This run uses the ASAP7 PDK with modified .lib files. The gates' delay, capacitance and power values were changed, so the results differ from those of the original ASAP7. The other PDK files (.lef, .gds, wire RC) are unchanged.

==> src/rtl/uart_cfg_pkg.sv <==
// uart_cfg_pkg: register map indices, STATUS bit positions, reset constants and commit FSM states
package uart_cfg_pkg;
    localparam logic [1:0] REG_CTRL   = 2'd0;
    localparam logic [1:0] REG_BAUD   = 2'd1;
    localparam logic [1:0] REG_STATUS = 2'd2;
    localparam logic [1:0] REG_RSVD   = 2'd3;
    localparam int COMMIT_BIT = 15;
    localparam int ST_PE      = 0;
    localparam int ST_FE      = 1;
    localparam int ST_BUSY    = 2;
    localparam int ST_PEND    = 3;
    localparam logic [15:0] BAUD_RST = 16'd5208;
    typedef enum logic {IDLE, PEND} commit_st_t;
endpackage

==> src/rtl/uart_cfg_channel.sv <==
// uart_cfg_channel: one UART's shadow/active CTRL+BAUD, sticky STATUS and commit FSM
//   wr_ctrl/wr_baud/wr_status: decoded write strobes; wr_data: write data
//   busy/err: live UART busy and {frame_err, parity_err} pulses
//   cur: register view before this cycle's write; byp: view as seen through a same-cycle write
//   act_ctrl/act_baud: committed config; update: one-cycle commit pulse
module uart_cfg_channel
    import uart_cfg_pkg::*;
#(
    parameter int DW = 16
) (
    input  logic               clk,
    input  logic               rst,
    input  logic               wr_ctrl,
    input  logic               wr_baud,
    input  logic               wr_status,
    input  logic [DW-1:0]      wr_data,
    input  logic               busy,
    input  logic [1:0]         err,
    output logic [3:0][DW-1:0] cur,
    output logic [3:0][DW-1:0] byp,
    output logic [DW-1:0]      act_ctrl,
    output logic [DW-1:0]      act_baud,
    output logic               update
);
    commit_st_t st;
    logic [DW-1:0] sh_ctrl, sh_baud, wd_ctrl;
    logic [1:0] sticky, post, sticky_nx;
    logic commit;
    always_comb begin
        wd_ctrl = wr_data;
        wd_ctrl[COMMIT_BIT] = 1'b0;
        commit = wr_ctrl && wr_data[COMMIT_BIT];
        // a same-cycle error pulse overrides the W1C clear
        post = (sticky & ~wr_data[1:0]) | err;
        sticky_nx = wr_status ? post : (sticky | err);
        cur = '0;
        byp = '0;
        cur[REG_CTRL] = sh_ctrl;
        cur[REG_BAUD] = sh_baud;
        cur[REG_STATUS][ST_PEND:ST_PE] = {st == PEND, busy, sticky};
        cur[REG_RSVD] = '0;
        byp[REG_CTRL] = wd_ctrl;
        byp[REG_BAUD] = wr_data;
        byp[REG_STATUS][ST_PEND:ST_PE] = {st == PEND, busy, post};
        byp[REG_RSVD] = '0;
    end
    always_ff @(posedge clk) begin
        if (rst) begin
            st       <= IDLE;
            sh_ctrl  <= '0;
            sh_baud  <= DW'(BAUD_RST);
            act_ctrl <= '0;
            act_baud <= DW'(BAUD_RST);
            sticky   <= '0;
            update   <= 1'b0;
        end else begin
            sticky <= sticky_nx;
            if (wr_ctrl) sh_ctrl <= wd_ctrl;
            if (wr_baud) sh_baud <= wr_data;
            update <= st == PEND && !busy;
            if (st == PEND && !busy) begin
                act_ctrl <= sh_ctrl;
                act_baud <= sh_baud;
            end
            // a fresh COMMIT on the commit edge re-arms so the newer shadow gets committed too
            st <= (commit || (st == PEND && busy)) ? PEND : IDLE;
        end
    end
endmodule

==> src/rtl/uart_cfg_bank_mc.sv <==
// uart_cfg_bank_mc: multi-channel UART config bank with shadowed commit, sticky status and two read ports
//   wr_en/wr_addr/wr_data: host write, address = {ch, reg[1:0]}
//   rd_addr_a/b, rd_data_a/b: independent read ports (combinational or registered)
//   uart_busy/uart_error: per-channel live busy and {frame_err, parity_err} pulses
//   cfg_ctrl/cfg_baud/cfg_update: active config per channel and commit pulses
//   addr_err: pulse the cycle after any out-of-range access
module uart_cfg_bank_mc
    import uart_cfg_pkg::*;
#(
    parameter int DATA_WIDTH   = 16,
    parameter int NUM_CH       = 4,
    parameter int READ_LATENCY = 0,
    parameter int AW           = $clog2(NUM_CH*4) + 1
) (
    input  logic                       clk,
    input  logic                       rst,
    input  logic                       wr_en,
    input  logic [AW-1:0]              wr_addr,
    input  logic [DATA_WIDTH-1:0]      wr_data,
    input  logic [AW-1:0]              rd_addr_a,
    output logic [DATA_WIDTH-1:0]      rd_data_a,
    input  logic [AW-1:0]              rd_addr_b,
    output logic [DATA_WIDTH-1:0]      rd_data_b,
    input  logic [NUM_CH-1:0]          uart_busy,
    input  logic [2*NUM_CH-1:0]        uart_error,
    output logic [NUM_CH*DATA_WIDTH-1:0] cfg_ctrl,
    output logic [NUM_CH*DATA_WIDTH-1:0] cfg_baud,
    output logic [NUM_CH-1:0]          cfg_update,
    output logic                       addr_err
);
    localparam int DW = DATA_WIDTH;
    localparam logic [AW-1:0] LIMIT = AW'(NUM_CH*4);
    logic [3:0][DW-1:0] cur [NUM_CH];
    logic [3:0][DW-1:0] byp [NUM_CH];
    logic [DW-1:0] va, vb;
    logic hit_a, hit_b;
    for (genvar c = 0; c < NUM_CH; c++) begin : g_ch
        uart_cfg_channel #(.DW(DW)) u_ch (
            .clk      (clk),
            .rst      (rst),
            .wr_ctrl  (wr_en && wr_addr == AW'(c*4 + int'(REG_CTRL))),
            .wr_baud  (wr_en && wr_addr == AW'(c*4 + int'(REG_BAUD))),
            .wr_status(wr_en && wr_addr == AW'(c*4 + int'(REG_STATUS))),
            .wr_data  (wr_data),
            .busy     (uart_busy[c]),
            .err      (uart_error[2*c +: 2]),
            .cur      (cur[c]),
            .byp      (byp[c]),
            .act_ctrl (cfg_ctrl[c*DW +: DW]),
            .act_baud (cfg_baud[c*DW +: DW]),
            .update   (cfg_update[c])
        );
    end
    // out-of-range addresses match no channel and fall through to zero
    always_comb begin
        hit_a = READ_LATENCY == 0 && wr_en && rd_addr_a == wr_addr;
        hit_b = READ_LATENCY == 0 && wr_en && rd_addr_b == wr_addr;
        va = '0;
        vb = '0;
        for (int i = 0; i < NUM_CH; i++) begin
            va = (rd_addr_a >> 2) == AW'(i) ? (hit_a ? byp[i][rd_addr_a[1:0]] : cur[i][rd_addr_a[1:0]]) : va;
            vb = (rd_addr_b >> 2) == AW'(i) ? (hit_b ? byp[i][rd_addr_b[1:0]] : cur[i][rd_addr_b[1:0]]) : vb;
        end
    end
    if (READ_LATENCY == 1) begin : g_reg
        always_ff @(posedge clk) begin
            rd_data_a <= rst ? '0 : va;
            rd_data_b <= rst ? '0 : vb;
        end
    end else begin : g_comb
        assign rd_data_a = va;
        assign rd_data_b = vb;
    end
    always_ff @(posedge clk) begin
        addr_err <= rst ? 1'b0 : ((wr_en && wr_addr >= LIMIT) || rd_addr_a >= LIMIT || rd_addr_b >= LIMIT);
    end
endmodule

==> config.mk <==
export PLATFORM = asap7
export DESIGN_NAME = uart_cfg_bank_mc
export DESIGN_NICKNAME = d
export VERILOG_FILES = /design/src/rtl/uart_cfg_pkg.sv /design/src/rtl/uart_cfg_channel.sv /design/src/rtl/uart_cfg_bank_mc.sv
export SDC_FILE = /design/constraint.sdc
export NUM_CORES = 1
export LEC_CHECK = 0
export ABC_CLOCK_PERIOD_IN_PS = 670
export BUFFER_PORTS_ARGS = -buffer_cell BUFx2_ASAP7_75t_R
export CAP_MARGIN = 20
export CORE_ASPECT_RATIO = 1.1
export CORE_UTILIZATION = 31
export CORNER = TC
export CTS_CLUSTER_DIAMETER = 50
export DETAILED_ROUTE_END_ITERATION = 12
export PLACE_DENSITY_LB_ADDON = 0.1
export SLEW_MARGIN = 20
export SYNTH_ARGS = -nofsm -noshare
export SYNTH_HDL_FRONTEND = slang
export SYNTH_HIERARCHICAL = 1
export SYNTH_MINIMUM_KEEP_SIZE = 0
export SYNTH_SLANG_ARGS = --single-unit
export TC_NLDM_LIB_FILES = /design/modified/asap7sc7p5t_AO_RVT_TT_nldm_211120.lib /design/modified/asap7sc7p5t_INVBUF_RVT_TT_nldm_220122.lib /design/modified/asap7sc7p5t_OA_RVT_TT_nldm_211120.lib /design/modified/asap7sc7p5t_SIMPLE_RVT_TT_nldm_211120.lib /design/modified/asap7sc7p5t_SEQ_RVT_TT_nldm_220123.lib
export TNS_END_PERCENT = 10
==> constraint.sdc <==
# times in ps, capacitances in fF
create_clock -name clk -period 670 [get_ports clk]
set_clock_uncertainty 10 [all_clocks]
set_input_delay 0 -clock clk [delete_from_list [all_inputs] [get_ports clk]]
set_output_delay 0 -clock clk [all_outputs]
set_load 3 [all_outputs]
==> asap7_excerpts/config.mk <==
# Excerpt of asap7/config.mk
# A value set with ?= is a default, which the design's own settings replace.
export DONT_USE_CELLS          = *x1p*_ASAP7* *xp*_ASAP7*
export DONT_USE_CELLS          += SDF* ICG*
export IO_PLACER_H             ?= M4
export IO_PLACER_V             ?= M5
export MIN_ROUTING_LAYER       ?= M2
export MIN_CLK_ROUTING_LAYER   ?= M4
export MAX_ROUTING_LAYER       ?= M7
==> asap7_excerpts/tech.lef <==
# Excerpt of asap7/lef/asap7_tech_1x_201209.lef
LAYER M2
  TYPE ROUTING ;
  DIRECTION HORIZONTAL ;
  WIDTH 0.018 ;
  PITCH 0.045 0.036 ;
END M2
LAYER M3
  TYPE ROUTING ;
  DIRECTION VERTICAL ;
  PITCH 0.036 ;
  WIDTH 0.018 ;
END M3
LAYER M4
  TYPE ROUTING ;
  DIRECTION HORIZONTAL ;
  PITCH 0.048 ;
  WIDTH 0.024 ;
END M4
LAYER M5
  TYPE ROUTING ;
  DIRECTION VERTICAL ;
  PITCH 0.048 ;
  WIDTH 0.024 ;
END M5
LAYER M6
  TYPE ROUTING ;
  DIRECTION HORIZONTAL ;
  PITCH 0.064 ;
  WIDTH 0.032 ;
END M6
LAYER M7
  TYPE ROUTING ;
  DIRECTION VERTICAL ;
  PITCH 0.064 ;
  WIDTH 0.032 ;
  TYPE ROUTING ;
  DIRECTION VERTICAL ;
END M7
# Excerpt of asap7/lef/asap7sc7p5t_28_R_1x_220121a.lef
SITE asap7sc7p5t
  CLASS CORE ;
  SIZE 0.054 BY 0.270 ;
END asap7sc7p5t
==> asap7_excerpts/setRC.tcl <==
# Excerpt of asap7/setRC.tcl
# Resistance in kohm and capacitance in fF, per um of wire. Final timing uses extracted values instead.
set_layer_rc -layer M2 -resistance 4.62311E-02 -capacitance 1.84542E-01
set_layer_rc -layer M3 -resistance 3.63251E-02 -capacitance 1.53955E-01
set_layer_rc -layer M4 -resistance 2.03083E-02 -capacitance 1.89434E-01
set_layer_rc -layer M5 -resistance 1.93005E-02 -capacitance 1.71593E-01
set_layer_rc -layer M6 -resistance 1.18619E-02 -capacitance 1.76146E-01
set_layer_rc -layer M7 -resistance 1.25311E-02 -capacitance 1.47030E-01
set_wire_rc -signal -resistance 3.23151E-02 -capacitance 1.73323E-01
set_wire_rc -clock -resistance 5.13971E-02 -capacitance 1.44549E-01
==> asap7_excerpts/modified/cells.lib <==
/* modified .lib (not the original values) */
/* An excerpt, not the whole library; the values are the modified ones that the flow read. Cells:
   for some kinds of gate, the type with the most instances after synthesis (run 1). Some cells of
   the worst setup path after synthesis (run 1) are included. Some of that path's arcs have their
   delay table, with only the index points near the path's slews and loads. Where several tables fit
   an arc's edges, the slowest sets its delay; tables that set no delay on this path are left out.
   Further tables are examples, with their first few index points only. All files have the units and
   conditions of the first. Everything else is left out. */
/* /design/modified/asap7sc7p5t_AO_RVT_TT_nldm_211120.lib (modified) */
library (asap7sc7p5t_AO_RVT_TT_nldm_211120) {
  delay_model : table_lookup;
  capacitive_load_unit (1,ff);
  leakage_power_unit : "1pW";
  time_unit : "1ps";
  voltage_unit : "1V";
  nom_voltage : 0.7;
  lu_table_template (delay_template_7x7_x1) {
    variable_1 : input_net_transition;
    variable_2 : total_output_net_capacitance;
  }
  cell (AO211x2_ASAP7_75t_R) {
    area : 0.23328;
    pin (Y) {
      direction : output;
      function : "(A1 * A2) + (B) + (C)";
      timing () {
        related_pin : "C";
        timing_sense : positive_unate;
        timing_type : combinational;
        when : "(A1 * !A2 * !B)";
        cell_fall (delay_template_7x7_x1) {
          index_1 ("5, 10, 20");
          index_2 ("1.44, 2.88");
          values ( \
            "20.8475, 24.0405", \
            "21.9909, 25.1778", \
            "24.6941, 27.8736" \
          );
        }
      }
    }
    pin (A1) {
      direction : input;
      capacitance : 0.778001;
    }
    pin (A2) {
      direction : input;
      capacitance : 0.733055;
    }
    pin (B) {
      direction : input;
      capacitance : 0.705315;
    }
    pin (C) {
      direction : input;
      capacitance : 0.739487;
    }
  }
  cell (AO21x1_ASAP7_75t_R) {
    area : 0.08748;
    leakage_power () {
      value : 107.986;
    }
    pin (Y) {
      direction : output;
      function : "(A1 * A2) + (B)";
    }
    pin (A1) {
      direction : input;
      capacitance : 0.478181;
    }
    pin (A2) {
      direction : input;
      capacitance : 0.490217;
    }
    pin (B) {
      direction : input;
      capacitance : 0.490834;
    }
  }
}
/* /design/modified/asap7sc7p5t_INVBUF_RVT_TT_nldm_220122.lib (modified) */
library (asap7sc7p5t_INVBUF_RVT_TT_nldm_211120) {
  lu_table_template (delay_template_7x7_x1) {
    variable_1 : input_net_transition;
    variable_2 : total_output_net_capacitance;
  }
  cell (BUFx2_ASAP7_75t_R) {
    area : 0.0729;
    leakage_power () {
      value : 203.275;
    }
    pin (Y) {
      direction : output;
      function : "A";
    }
    pin (A) {
      direction : input;
      capacitance : 0.507565;
    }
  }
  cell (BUFx4f_ASAP7_75t_R) {
    area : 0.11664;
    pin (Y) {
      direction : output;
      function : "A";
      timing () {
        related_pin : "A";
        timing_sense : positive_unate;
        timing_type : combinational;
        cell_fall (delay_template_7x7_x1) {
          index_1 ("10, 20");
          index_2 ("2.88, 5.76");
          values ( \
            "21.4987, 24.752", \
            "25.4645, 28.7943" \
          );
        }
      }
    }
    pin (A) {
      direction : input;
      capacitance : 0.95398;
    }
  }
  cell (INVx1_ASAP7_75t_R) {
    area : 0.04374;
    leakage_power () {
      value : 41.4386;
    }
    pin (Y) {
      direction : output;
      function : "!A";
      timing () {
        related_pin : "A";
        timing_sense : negative_unate;
        timing_type : combinational;
        cell_rise (delay_template_7x7_x1) {
          index_1 ("5, 10");
          index_2 ("0.72, 1.44");
          values ( \
            "5.73293, 8.16824", \
            "7.22047, 9.6412" \
          );
        }
      }
    }
    pin (A) {
      direction : input;
      capacitance : 0.471145;
    }
  }
}
/* /design/modified/asap7sc7p5t_OA_RVT_TT_nldm_211120.lib (modified) */
library (asap7sc7p5t_OA_RVT_TT_nldm_211120) {
  lu_table_template (delay_template_7x7_x1) {
    variable_1 : input_net_transition;
    variable_2 : total_output_net_capacitance;
  }
  power_lut_template (power_template_7x7_x1) {
    variable_1 : input_transition_time;
    variable_2 : total_output_net_capacitance;
  }
  cell (OA211x2_ASAP7_75t_R) {
    area : 0.11664;
    leakage_power () {
      value : 220.24;
    }
    pin (Y) {
      direction : output;
      function : "(A1 * B * C) + (A2 * B * C)";
      timing () {
        related_pin : "A1";
        timing_sense : positive_unate;
        timing_type : combinational;
        cell_rise (delay_template_7x7_x1) {
          index_1 ("5, 10, 20");
          index_2 ("1.44, 2.88, 5.76");
          values ( \
            "34.9059, 40.461, 49.7358", \
            "36.7755, 42.3376, 51.6014", \
            "40.8822, 46.4242, 55.6607" \
          );
        }
      }
      internal_power () {
        related_pin : "C";
        when : "(!A1 * A2 * B)";
        rise_power (power_template_7x7_x1) {
          index_1 ("5, 10");
          index_2 ("1.44, 2.88");
          values ( \
            "0.29922, 0.309048", \
            "0.296086, 0.306136" \
          );
        }
      }
    }
    pin (A1) {
      direction : input;
      capacitance : 0.551544;
    }
    pin (A2) {
      direction : input;
      capacitance : 0.584106;
    }
    pin (B) {
      direction : input;
      capacitance : 0.445008;
    }
    pin (C) {
      direction : input;
      capacitance : 0.457033;
    }
  }
}
/* /design/modified/asap7sc7p5t_SIMPLE_RVT_TT_nldm_211120.lib (modified) */
library (asap7sc7p5t_SIMPLE_RVT_TT_nldm_211120) {
  lu_table_template (delay_template_7x7_x1) {
    variable_1 : input_net_transition;
    variable_2 : total_output_net_capacitance;
  }
  power_lut_template (power_template_7x7_x1) {
    variable_1 : input_transition_time;
    variable_2 : total_output_net_capacitance;
  }
  cell (AND2x4_ASAP7_75t_R) {
    area : 0.1458;
    leakage_power () {
      value : 257.633;
    }
    pin (Y) {
      direction : output;
      function : "(A * B)";
      timing () {
        related_pin : "A";
        timing_sense : positive_unate;
        timing_type : combinational;
        cell_rise (delay_template_7x7_x1) {
          index_1 ("5, 10, 20");
          index_2 ("2.88, 5.76, 11.52");
          values ( \
            "24.5889, 29.2239, 37.3202", \
            "26.1514, 30.7957, 38.8918", \
            "29.0761, 33.702, 41.8085" \
          );
        }
      }
    }
    pin (A) {
      direction : input;
      capacitance : 0.828484;
    }
    pin (B) {
      direction : input;
      capacitance : 0.798998;
    }
  }
  cell (NAND2x1_ASAP7_75t_R) {
    area : 0.08748;
    leakage_power () {
      value : 107.658;
    }
    pin (Y) {
      direction : output;
      function : "(!A) + (!B)";
      timing () {
        related_pin : "A";
        timing_sense : negative_unate;
        timing_type : combinational;
        cell_rise (delay_template_7x7_x1) {
          index_1 ("10, 20");
          index_2 ("0.72, 1.44");
          values ( \
            "15.1156, 18.9425", \
            "19.6884, 23.4431" \
          );
        }
      }
      internal_power () {
        related_pin : "B";
        rise_power (power_template_7x7_x1) {
          index_1 ("5, 10");
          index_2 ("0.72, 1.44");
          values ( \
            "0.207468, 0.215721", \
            "0.199306, 0.205772" \
          );
        }
      }
    }
    pin (A) {
      direction : input;
      capacitance : 0.821852;
    }
    pin (B) {
      direction : input;
      capacitance : 0.821975;
    }
  }
  cell (NOR2x1_ASAP7_75t_R) {
    area : 0.08748;
    leakage_power () {
      value : 72.2153;
    }
    pin (Y) {
      direction : output;
      function : "(!A * !B)";
      timing () {
        related_pin : "A";
        timing_sense : negative_unate;
        timing_type : combinational;
        cell_rise (delay_template_7x7_x1) {
          index_1 ("5, 10");
          index_2 ("0.72, 1.44, 2.88");
          values ( \
            "9.21118, 11.9957, 17.4812", \
            "10.7035, 13.51, 19.024" \
          );
        }
      }
    }
    pin (A) {
      direction : input;
      capacitance : 1.11151;
    }
    pin (B) {
      direction : input;
      capacitance : 1.12907;
    }
  }
  cell (OR4x1_ASAP7_75t_R) {
    area : 0.10206;
    leakage_power () {
      value : 82.609;
    }
    pin (Y) {
      direction : output;
      function : "(A) + (B) + (C) + (D)";
      timing () {
        related_pin : "B";
        timing_sense : positive_unate;
        timing_type : combinational;
        cell_fall (delay_template_7x7_x1) {
          index_1 ("5, 10, 20");
          index_2 ("0.72, 1.44");
          values ( \
            "45.6695, 51.0804", \
            "47.0224, 52.4472", \
            "49.9233, 55.3336" \
          );
        }
      }
    }
    pin (A) {
      direction : input;
      capacitance : 0.441169;
    }
    pin (B) {
      direction : input;
      capacitance : 0.408373;
    }
    pin (C) {
      direction : input;
      capacitance : 0.405355;
    }
    pin (D) {
      direction : input;
      capacitance : 0.419752;
    }
  }
  cell (TIELOx1_ASAP7_75t_R) {
    area : 0.04374;
    leakage_power () {
      value : 1.98671;
    }
    pin (L) {
      direction : output;
      function : "0";
    }
  }
  cell (XNOR2x2_ASAP7_75t_R) {
    area : 0.16038;
    leakage_power () {
      value : 255.46;
    }
    pin (Y) {
      direction : output;
      function : "(A * B) + (!A * !B)";
    }
    pin (A) {
      direction : input;
      capacitance : 0.972655;
    }
    pin (B) {
      direction : input;
      capacitance : 0.940348;
    }
  }
  cell (XOR2x2_ASAP7_75t_R) {
    area : 0.16038;
    pin (Y) {
      direction : output;
      function : "(A * !B) + (!A * B)";
      timing () {
        related_pin : "A";
        timing_sense : positive_unate;
        timing_type : combinational;
        when : "!B";
        cell_fall (delay_template_7x7_x1) {
          index_1 ("10, 20");
          index_2 ("1.44, 2.88, 5.76");
          values ( \
            "20.6729, 23.3908, 27.8233", \
            "23.0722, 25.7817, 30.2152" \
          );
        }
      }
    }
    pin (A) {
      direction : input;
      capacitance : 0.920837;
    }
    pin (B) {
      direction : input;
      capacitance : 0.972031;
    }
  }
}
/* /design/modified/asap7sc7p5t_SEQ_RVT_TT_nldm_220123.lib (modified) */
library (asap7sc7p5t_SEQ_RVT_TT_nldm_220123) {
  lu_table_template (delay_template_7x7) {
    variable_1 : input_net_transition;
    variable_2 : total_output_net_capacitance;
  }
  power_lut_template (passive_power_template_7x1) {
    variable_1 : input_transition_time;
  }
  cell (DFFHQNx1_ASAP7_75t_R) {
    area : 0.2916;
    leakage_power () {
      value : 165.411;
    }
    pin (QN) {
      direction : output;
      function : "IQN";
      timing () {
        related_pin : "CLK";
        timing_sense : non_unate;
        timing_type : rising_edge;
        cell_rise (delay_template_7x7) {
          index_1 ("5, 10, 20");
          index_2 ("0.72, 1.44");
          values ( \
            "52.043, 57.4519", \
            "53.9585, 59.3736", \
            "57.5753, 62.9918" \
          );
        }
      }
    }
    pin (CLK) {
      direction : input;
      capacitance : 0.403526;
      internal_power () {
        when : "(!D * !QN)";
        fall_power (passive_power_template_7x1) {
          index_1 ("5, 10");
          values ( \
            "0.745988, 0.741527" \
          );
        }
      }
    }
    pin (D) {
      direction : input;
      capacitance : 0.474999;
    }
    ff (IQN,IQNN) {
      clocked_on : "CLK";
      next_state : "!D";
    }
  }
}
# results with the modified .lib
After elaboration in Yosys (flattened, before gate mapping)
Index checks and enable logic that the tools add are counted.
Word-level totals
  register bits after elaboration: 265
  latch bits: 0
  RAM bits: 0
  bits in read-only memories: 0
  input bits: 46
  output and inout port bits: 165
  word-level logic and storage cells: 162
  memories kept: 0
Cells by class
  $add $sub $neg: 0
  multiply operators: 0
  divide/modulo/power cells: 0
  order comparisons: 5
  equality and inequality tests: 19
  shift-type cells: 0
  mux-type cells: 56
  bitwise operators: 13
  reduce and logical (&&, ||, !) cells: 40
Operators by type and width (count)
  16-bit binary-select mux with 2-bit select: 16
  16-bit 2-to-1 mux: 32
  5-bit by 4-bit == test with 1-bit output, second input constant: 6
  1-bit logical AND: 27
  2-bit bitwise OR: 8
  5-bit by 3-bit == test with 1-bit output, second input constant: 3
  5-bit >= comparator, second input constant: 3
  5-bit logical NOT: 3
  3-bit by 2-bit == test with 1-bit output, second input constant: 4
  5-bit == test: 2
  2-bit AND: 4
  2-bit 2-to-1 mux: 4
  3-bit by 1-bit == test with 1-bit output, second input constant: 2
  1-bit logical OR: 6
  2-bit by 3-bit < comparator with 1-bit output, second input constant: 2
  5-bit by 1-bit == test with 1-bit output, second input constant: 1
  5-bit by 2-bit == test with 1-bit output, second input constant: 1
  1-bit logical NOT: 4
  1-bit 2-to-1 mux: 4
  2-bit NOT: 1

Logic depth before layout (Yosys ltp)
Gate-level depths: netlist (run 1).
  word-level depth: 10
  depth in mapped cells: 10
  depth with buffers taken out: 7

Cells and area by module
Netlist (run 1), hierarchy kept.
Modules (own cells, without submodules)
  uart_cfg_channel: times used 4, cells an instance 409, area an instance 46.408 um^2, seq. area each 19.246 um^2
  uart_cfg_bank_mc: times used 1, cells an instance 2009, area an instance 182.192 um^2, seq. area each 0.292 um^2

Worst setup path before layout (run 1)
OpenSTA, ideal clock, no wires.
  path type: input-to-output
  start: in rd_addr_a[1]
  end: out rd_data_a[8]
  data arrival time: 272.2 ps
  data required time: 660.0 ps
  slack: 387.8 ps
  stages: 10
  path buffers: 4
  cells stage by stage: BUFx3 XOR2x2 AO211x2 OR3x1 BUFx6f BUFx4f OR4x1 NAND2x1 OR4x1 BUFx2
Between the ends
  longest elaborated chain between the ends: 7
  elaborated cells between the ends (all ways): 26
  those cells by class: 1 x eq/ne; 24 x mux; 1 x reduce/logical
Ends and longest elaborated chain
  from (decl): RTL line uart_cfg_bank_mc.sv:20  | input logic [AW-1:0] rd_addr_a,
  16-bit binary-select mux with 2-bit select / 5-bit == test (equally long branches): RTL line uart_cfg_bank_mc.sv:61, uart_cfg_bank_mc.sv:56
  16-bit 2-to-1 mux (not written as such) / 1-bit logical AND (equally long branches): RTL line uart_cfg_bank_mc.sv:61, uart_cfg_bank_mc.sv:56
  16-bit 2-to-1 mux (4 in a row): RTL line uart_cfg_bank_mc.sv:61  | va = (rd_addr_a >> 2) == AW'(i) ? (hit_a ? byp[i][rd_addr_a[1:0]] : cur[i][rd_addr_a[1:0]]) : va;
  16-bit 2-to-1 mux (*): RTL line uart_cfg_bank_mc.sv:61
  to (decl): RTL line uart_cfg_bank_mc.sv:21  | output logic [DATA_WIDTH-1:0] rd_data_a,
Mark *: on every way between the ends. The rest lies on a longest branch, timed or not. The select of a mux whose other input is x is not followed.

Worst setup path after layout (run 1)
  start: in rd_addr_a[0]
  end: out rd_data_a[3]
Same word-level chain as after synthesis.

Cells and area after synthesis (run 1), for the excerpt's cell types
Cells by type
  NAND2x1: count 891, total area 77.945 um^2
  OA211x2: count 720, total area 83.981 um^2
  INVx1: count 602, total area 26.331 um^2
  BUFx2: count 601, total area 43.813 um^2
  OR4x1: count 288, total area 29.393 um^2
  DFFHQNx1: count 265, total area 77.274 um^2
  AO21x1: count 30, total area 2.624 um^2
  AND2x4: count 20, total area 2.916 um^2
  BUFx4f: count 10, total area 1.166 um^2
  NOR2x1: count 6, total area 0.525 um^2
  XNOR2x2: count 4, total area 0.642 um^2
  XOR2x2: count 4, total area 0.642 um^2
  TIELOx1: count 4, total area 0.175 um^2
  AO211x2: count 2, total area 0.467 um^2
  types not in the excerpt (13): count 198, total area 19.931 um^2
  total: count 3645, total area 367.824 um^2

Slew, load and delay along the worst setup path after synthesis (run 1)
OpenSTA, ideal clock, no wires.
Launch
  path type: input-to-output
  input arrival: 0.0 ps
Arcs
  BUFx3: arc A->Y, transitions fall->fall, input slew 0.0 ps, output load 5.25 fF, arc delay 22.5 ps, arrival at the output 22.5 ps
  XOR2x2: arc A->Y, transitions fall->fall, input slew 18.2 ps, output load 0.74 fF, arc delay 21.3 ps, arrival at the output 43.8 ps
  AO211x2: arc C->Y, transitions fall->fall, input slew 7.2 ps, output load 1.83 fF, arc delay 22.2 ps, arrival at the output 66.0 ps
  OR3x1: arc B->Y, transitions fall->fall, input slew 11.1 ps, output load 1.14 fF, arc delay 41.1 ps, arrival at the output 107.2 ps
  BUFx6f: arc A->Y, transitions fall->fall, input slew 19.7 ps, output load 5.93 fF, arc delay 26.1 ps, arrival at the output 133.2 ps
  BUFx4f: arc A->Y, transitions fall->fall, input slew 12.8 ps, output load 4.35 fF, arc delay 24.3 ps, arrival at the output 157.5 ps
  OR4x1: arc B->Y, transitions fall->fall, input slew 13.3 ps, output load 0.79 fF, arc delay 48.5 ps, arrival at the output 206.1 ps
  NAND2x1: arc A->Y, transitions fall->rise, input slew 19.4 ps, output load 0.40 fF, arc delay 17.7 ps, arrival at the output 223.8 ps
  OR4x1: arc C->Y, transitions rise->rise, input slew 16.3 ps, output load 0.51 fF, arc delay 23.0 ps, arrival at the output 246.8 ps
  BUFx2: arc A->Y, transitions rise->rise, input slew 11.3 ps, output load 3.00 fF, arc delay 25.4 ps, arrival at the output 272.2 ps
At the end point
  data arrival time: 272.2 ps
  data required time: 660.0 ps
  slack: 387.8 ps

# results with the modified .lib
==> results of run 1 <==
==> flip-flops by register name, indices dropped and copies added, names as in the netlist <==
signal and cells:
g_ch.u_ch/act_ctrl 60, addr_err 1, g_ch.u_ch/sh_ctrl 60, g_ch.u_ch/sticky 8, g_ch.u_ch/sh_baud 64, g_ch.u_ch/st 4
g_ch.u_ch/act_baud 64, g_ch.u_ch/update 4
==> per-stage QoR <==
stage	std cells	utilization, %
2_1_floorplan	3877	-
3_3_place_gp	3760	30.0
3_5_place_dp	3760	30.0
4_1_cts	3884	31.2
5_1_grt	3884	31.2
6_report	3884	31.2
==> cell usage in the layout (no fill, tap or decap), drive strengths merged <==
| master | n |
|---|---|
| AND4 | 3 |
| OR2 | 4 |
| AOI21 | 8 |
| DFFHQN | 265 |
| TIELO | 236 |
| AND3 | 9 |
| INV | 607 |
| BUF | 377 |
| AO21 | 30 |
| AO211 | 2 |
| NOR2 | 6 |
| CKINVDC | 2 |
| XOR2 | 4 |
| AND2 | 30 |
| OA211 | 720 |
| OA21 | 8 |
| NAND2 | 891 |
| NOR3 | 2 |
| XNOR2 | 4 |
| AO22 | 4 |
| OR3 | 50 |
| OR4 | 288 |
| AOI211 | 1 |
==> worst paths after layout <==
| check | from | to | slack [ps] |
|---|---|---|---|
| worst max-delay path | rd_addr_a[0] | rd_data_a[3] | 178 |
| worst min-delay path | wr_data[5] | g_ch[2].u_ch/sh_baud[5] | 6 |
| worst max register to register | g_ch[2].u_ch/st | g_ch[2].u_ch/act_baud[10] | 331 |
| worst min register to register | g_ch[3].u_ch/sh_baud[10] | g_ch[3].u_ch/sh_baud[10] | 61 |
==> power by group through the flow <==
| stage | Clock [W] | Sequential [W] | Combinational (W) |
|---|---|---|---|
| final | 0.000534 | 0.000618 | 0.000343 |
| after global routing | 0.000555 | 0.000617 | 0.000357 |
| after CTS | 0.000541 | 0.000619 | 0.000339 |
| after detailed placement | 0 | 0.000640 | 0.000326 |
| after global placement | 0 | 0.000640 | 0.000327 |
| after floorplan | 0 | 0.000639 | 0.000343 |
==> Yosys cell counts, drive strengths merged <==
cell type	instances	area, um2
NAND2	891	77.9
OA211	720	84.0
BUF	710	55.4
INV	602	26.3
OR4	288	29.4
DFFHQN	265	77.3
OR3	50	4.37
AND2	30	3.79
AO21	30	2.62
AND3	9	0.787
AOI21	8	0.933
OA21	8	0.816
NOR2	6	0.525
AO22	4	0.525
OR2	4	0.350
TIELO	4	0.175
XNOR2	4	0.642
XOR2	4	0.642
AND4	3	0.306
AO211	2	0.467
NOR3	2	0.321
AOI211	1	0.175
==> critical path, stage by stage <==
cell and delay (ps):
BUFx3 54, INVx2 19, BUFx6f 59, OA211x2 131, OR4x1 56, NAND2x1 23
OR4x1 35, BUFx2 32
==> area by class of cell <==
type / count / area [um2]
flip-flops and latches: 265 / 77.3
clock inverters: 7 / 1.15
inverters: 602 / 26.4
clock buffers: 25 / 7.12
fillers: 6158 / 809
tie cells: 236 / 10.3
well taps: 333 / 9.71
multi-input cells: 2064 / 209
repair buffers: 352 / 27.2
==> cells by family after synthesis <==
logic type,after synthesis
AOI/OAI and AO/OA,773
xor gates and xnor gates,8
buffers and inverters,1312
DFF,265
other,4
and+or+nand+nor,1283
==> metal layers <==
layer	wire (um)	track usage, %	vias up
M1	-	-	11300
M2	5280	25.6	16900
M3	6140	22.6	1347
M4	762	2.07	160
M5	211	1.34	0
M6	0	0	0
M7	0	0	-
==> results.md, run 1 <==
- Drt drc: 0
- Critical Path AT: 482 ps
- Leakage power: 367 nW
- Clock latency on the worst-skew pair: 103 ps
- GRT Residual Overflow: 0
- # IOs: 211
- Cts repair resizes: 0
- Warnings from Yosys: 36
- Worst reg2reg path depth: 4
- Finished Cell Area: 368 um2
- Core box area: 1180 um2
- Critical Path RT: 660 ps
- Final-report hold violation count: 0
- CP Class: in2out
- First-pass GRT wire length: 17.0 mm
- Compound-cell area share of the yosys netlist: 24.3%
- Area delta synth->final: -0.0237%
- Die width: 34.8 um
- Post-synthesis xor/xnor area fraction: 0.349%
- Tot GR Track Use: 10.7%
- Pint: 0.00116 W
- Nets: 3585
- Net Sw Power: 0.000338 W
- CTS Hold Buffers Added: 92
- Routed WL: 12.4 mm
- Vias in the first global route: 24700
- Num Clock Sinks: 265
- Comb pwr share: 22.9%
- Number of max-cap violations: 0
- GP Congestion: 0.580
- Largest family of logic cells by synthesized area: simple AND/OR/NAND/NOR gates
- Minimum clock period: 492 ps
- Worst slack, placed: 211 ps
- Clock network fraction of total power: 35.7%
- Via-per-instance ratio: 7.66
- Initial Utilization: 31.2%
- Hold Path Class: in2reg
- Clock Path Buffers: 3
- Cell Area, Placed: 353 um2
- RSZ-0062 raised after global routing: false
- Slew margin rel.: 15.9%
- Post-synthesis simple-gate area fraction: 32.0%
- Outcome: finished, final reports clean
- Crit share post-route: 73.4%
- Post-Synthesis Cell Area: 368 um2
- # port buffers: 206
- Cell Pwr Density: 4060 nW/um2
- Pin count of the biggest net entering global routing: 129
- Cells after Synth: 3645
- Reg clk slew, reported paths: 20 ps
- Antenna Nets Post-Route: 0
- Die span in y: 38.1 um
- FMAX: 2030 MHz
- Syn avg cell area: 0.101 um2
- Share of layout cells above drive strength 1: 32.5%
- CTS tree: done
- Hold Path Cell Cnt: 5
- Overall power: 0.00149 W
- Initial drt markers: 812
- Setup TNS: 0 ps
- Sequential share of power: 41.4%
- DP Wirelength: 8.49 mm
- Slew @ Worst Pin: 269 ps
- Synth cell types: 27
- Crit. End Element: output port
- TritonCTS buffer count: 18
- Crit-path max FO: 128
- Net Sw Frac: 22.6%
- # diodes: 0
- Via count: 29800
- Post-CTS setup buffers: 0
- # H-tree levels: 1
- Die area: 1330 um2
- Setup ws final: 178 ps
- Crit path launch type: input port
- Peak supply drop: 2.95 mV
- Final setup vio count: 0
- Final max-slew violation count: 0
- Per-cell routed wire length: 3.19 um
- Iteration count of the initial detailed-routing pass: 5
- CTS root buf: BUFx8
- Hold_ws: 5.54 ps
- Register area share after synthesis: 21.0%
- Std-Cell Rows: 133
- Flops & latches, synth: 265
- Adder-Cell Fraction of Synth Area: 0%
No activity file was read; power rests on OpenSTA's default activity.
==> inputs of run 2 (changes only) <==
--- a/config.mk
+++ b/config.mk
@@ -5,7 +5,7 @@
 export SDC_FILE = /design/constraint.sdc
 export NUM_CORES = 1
 export LEC_CHECK = 0
-export ABC_CLOCK_PERIOD_IN_PS = 670
+export ABC_CLOCK_PERIOD_IN_PS = 475
 export BUFFER_PORTS_ARGS = -buffer_cell BUFx2_ASAP7_75t_R
 export CAP_MARGIN = 20
 export CORE_ASPECT_RATIO = 1.1
==> constraint.sdc (replaced) <==
# times in ps, capacitances in fF
create_clock -name clk -period 475 [get_ports clk]
set_clock_uncertainty 10 [all_clocks]
set_input_delay 0 -clock clk [delete_from_list [all_inputs] [get_ports clk]]
set_output_delay 0 -clock clk [all_outputs]
set_load 3 [all_outputs]
# results with the modified .lib
==> run 2 against run 1 <==
Net effect: critical path depth unchanged; via count increased by 1.0%; wire length increased by 2.1%; first-iteration DRC count decreased by 3.7%; register-to-register slack got worse by 170 ps; critical endpoint is now rd_data_a[0]; largest cell class unchanged; largest power group unchanged; highest routed layer unchanged.
==> results.md, run 2 (synthesis results as in run 1) <==
- Area of the multi-input gates: 209 um2
- CP Class: reg2out
- Reg-to-reg setup timing slack: 162 ps
- Via count: 30100
- CTS root buf: BUFx8
- Slew margin rel.: 30.6%
- Crit-path cells: INVx1 -> AO21x1 -> NAND2x1 -> OA211x2 -> OR4x1 -> NAND2x1 -> OR4x1 -> BUFx2
- FMAX: 2190 MHz
- Clock network fraction of total power: 34.6%
- # diodes: 0
- Core box area: 1180 um2
- Comb pwr share: 23.7%
- Routed WL: 12.7 mm
- Tot GR Track Use: 11.0%
- Crit path launch type: register
- Worst reg2reg path depth: 4
- RSZ-0062 raised after global routing: false
- Critical Path RT: 465 ps
- Cts repair resizes: 0
- Std-Cell Rows: 133
- Area delta synth->final: 0.916%
- # IOs: 211
- Final setup vio count: 0
- Clock Path Buffers: 3
- Die area: 1330 um2
- Sequential cell area: 77.3 um2
- Via-per-instance ratio: 7.69
- Outcome: finished, final reports clean
- Die span in y: 38.1 um
- TritonCTS buffer count: 18
- Net Sw Power: 0.000477 W
- Vias in the first global route: 25200
- Pin count of the biggest net entering global routing: 87
- CP max stage delay: 62 ps
- Drt drc: 0
- Iteration count of the initial detailed-routing pass: 4
- Initial drt markers: 782
- Net Sw Frac: 22.8%
- Slowest stage cell, crit path: DFFHQNx1
- Die width: 34.8 um
- Top Registers: g_ch.u_ch/act_baud (64), g_ch.u_ch/sh_baud (64)
- Initial Utilization: 31.2%
- Peak supply drop: 4.38 mV
- GRT Residual Overflow: 0
- Antenna Nets Post-Route: 0
- Clock latency on the worst-skew pair: 103 ps
- Number of fill cells: 6273
- Leakage power: 376 nW
- Sequential share of power: 41.7%
- CTS tree: done
- Slew @ Worst Pin: 222 ps
- Minimum clock period: 457 ps
- Critical Path AT: 447 ps
- Crit-path max FO: 3
- Final-report hold violation count: 0
- Most frequent cells in the layout: NAND2x1 (891), OA211x2 (720), INVx1 (603)
- Number of max-cap violations: 0
- Hold Path Class: in2reg
- GP Congestion: 0.593
- Reg clk slew, reported paths: 18 ps
- Setup TNS: 0 ps
- DP Wirelength: 8.80 mm
- Most common cell after layout, fill and taps aside: NAND2x1
- # H-tree levels: 1
- Share of layout cells above drive strength 1: 33.0%
- Pint: 0.00161 W
- Hold Path Cell Cnt: 4
- Crit. End Element: output port
- # port buffers: 206
- Cell Pwr Density: 5630 nW/um2
- Final max-slew violation count: 0
- First-pass GRT wire length: 17.3 mm
- Final core occ: 31.5%
- Crit share post-route: 96.2%
- Per-cell routed wire length: 3.24 um
- Num Clock Sinks: 265
- Nets: 3611
==> run 2: changes by cell type in the layout (fill, tap and decap cells not counted) <==
cell	change
BUFx10	-3
BUFx24	+1
CKINVDCx10	-1
BUFx8	+2
CKINVDCx11	-1
INVx11	-1
BUFx3	+2
BUFx6f	+21
CKINVDCx8	+2
BUFx2	+2
INVx4	+2
==> run 2: path summary, 6_finish.rpt <==
kind	endpoint	from
max	rd_data_a[0]	g_ch[3].u_ch/sticky[0]
max reg2reg	g_ch[0].u_ch/act_baud[3]	g_ch[0].u_ch/st
min	g_ch[2].u_ch/sh_baud[4]	rst
min reg2reg	g_ch[3].u_ch/sh_baud[6]	g_ch[3].u_ch/sh_baud[6]
==> run 2: stage by stage <==
stage | hold WS (ps) | power (W) | cell area [um2] | worst slack [ps] | std cells
after floorplan | -14.2 | 0.00139 | 378 | 193 | 3877
after global placement | 24.6 | 0.00137 | 356 | 80.0 | 3783
after detailed placement | 25.0 | 0.00137 | 356 | 77.2 | 3783
after CTS | 0.717 | 0.00210 | 371 | 19.4 | 3909
after global routing | 1.81 | 0.00214 | 371 | 5.65 | 3910
final | 3.70 | 0.00209 | 371 | 18.1 | 3910
==> run 2: repair_timing <==
action,4_1_cts,5_1_grt
setup buffers,0,0
hold buffers,94,0
endpoints found under the hold margin,141,0
==> run 2: cell type report <==
type | instances | share of cell area, %
clock buffers | 24 | 1.85
clock inverters | 8 | 0.283
inverters | 602 | 7.10
multi-input cells | 2064 | 56.2
flip-flops and latches | 265 | 20.8
well taps | 333 | 2.62
tie cells | 236 | 2.78
repair buffers | 378 | 8.36
==> run 2: routing by layer <==
metal / up-vias / global-route usage, % / wire, um
M2: 17200 / 26.1 / 5370
M5: 0 / 1.46 / 246
M1: 11400 / - / -
M4: 176 / 2.06 / 740
M7: - / 0 / 0
M6: 0 / 0 / 0
M3: 1329 / 23.2 / 6300
==> run 2: power groups by stage <==
stage	Combinational, W	Clock [W]	Sequential, W
2_1_floorplan	0.000484	0	0.000902
3_3_place_gp	0.000471	0	0.000902
3_5_place_dp	0.000469	0	0.000902
4_1_cts	0.000489	0.000734	0.000873
5_1_grt	0.000515	0.000755	0.000870
6_report	0.000495	0.000723	0.000873
==> run 2: critical path, delay by kind of cell (launching register included) <==
kind / cells / cell delay [ps]
DFF: 1 / 62
and+or+nand+nor: 4 / 132
AOI/OAI and AO/OA: 2 / 90
buffers and inverters: 2 / 57
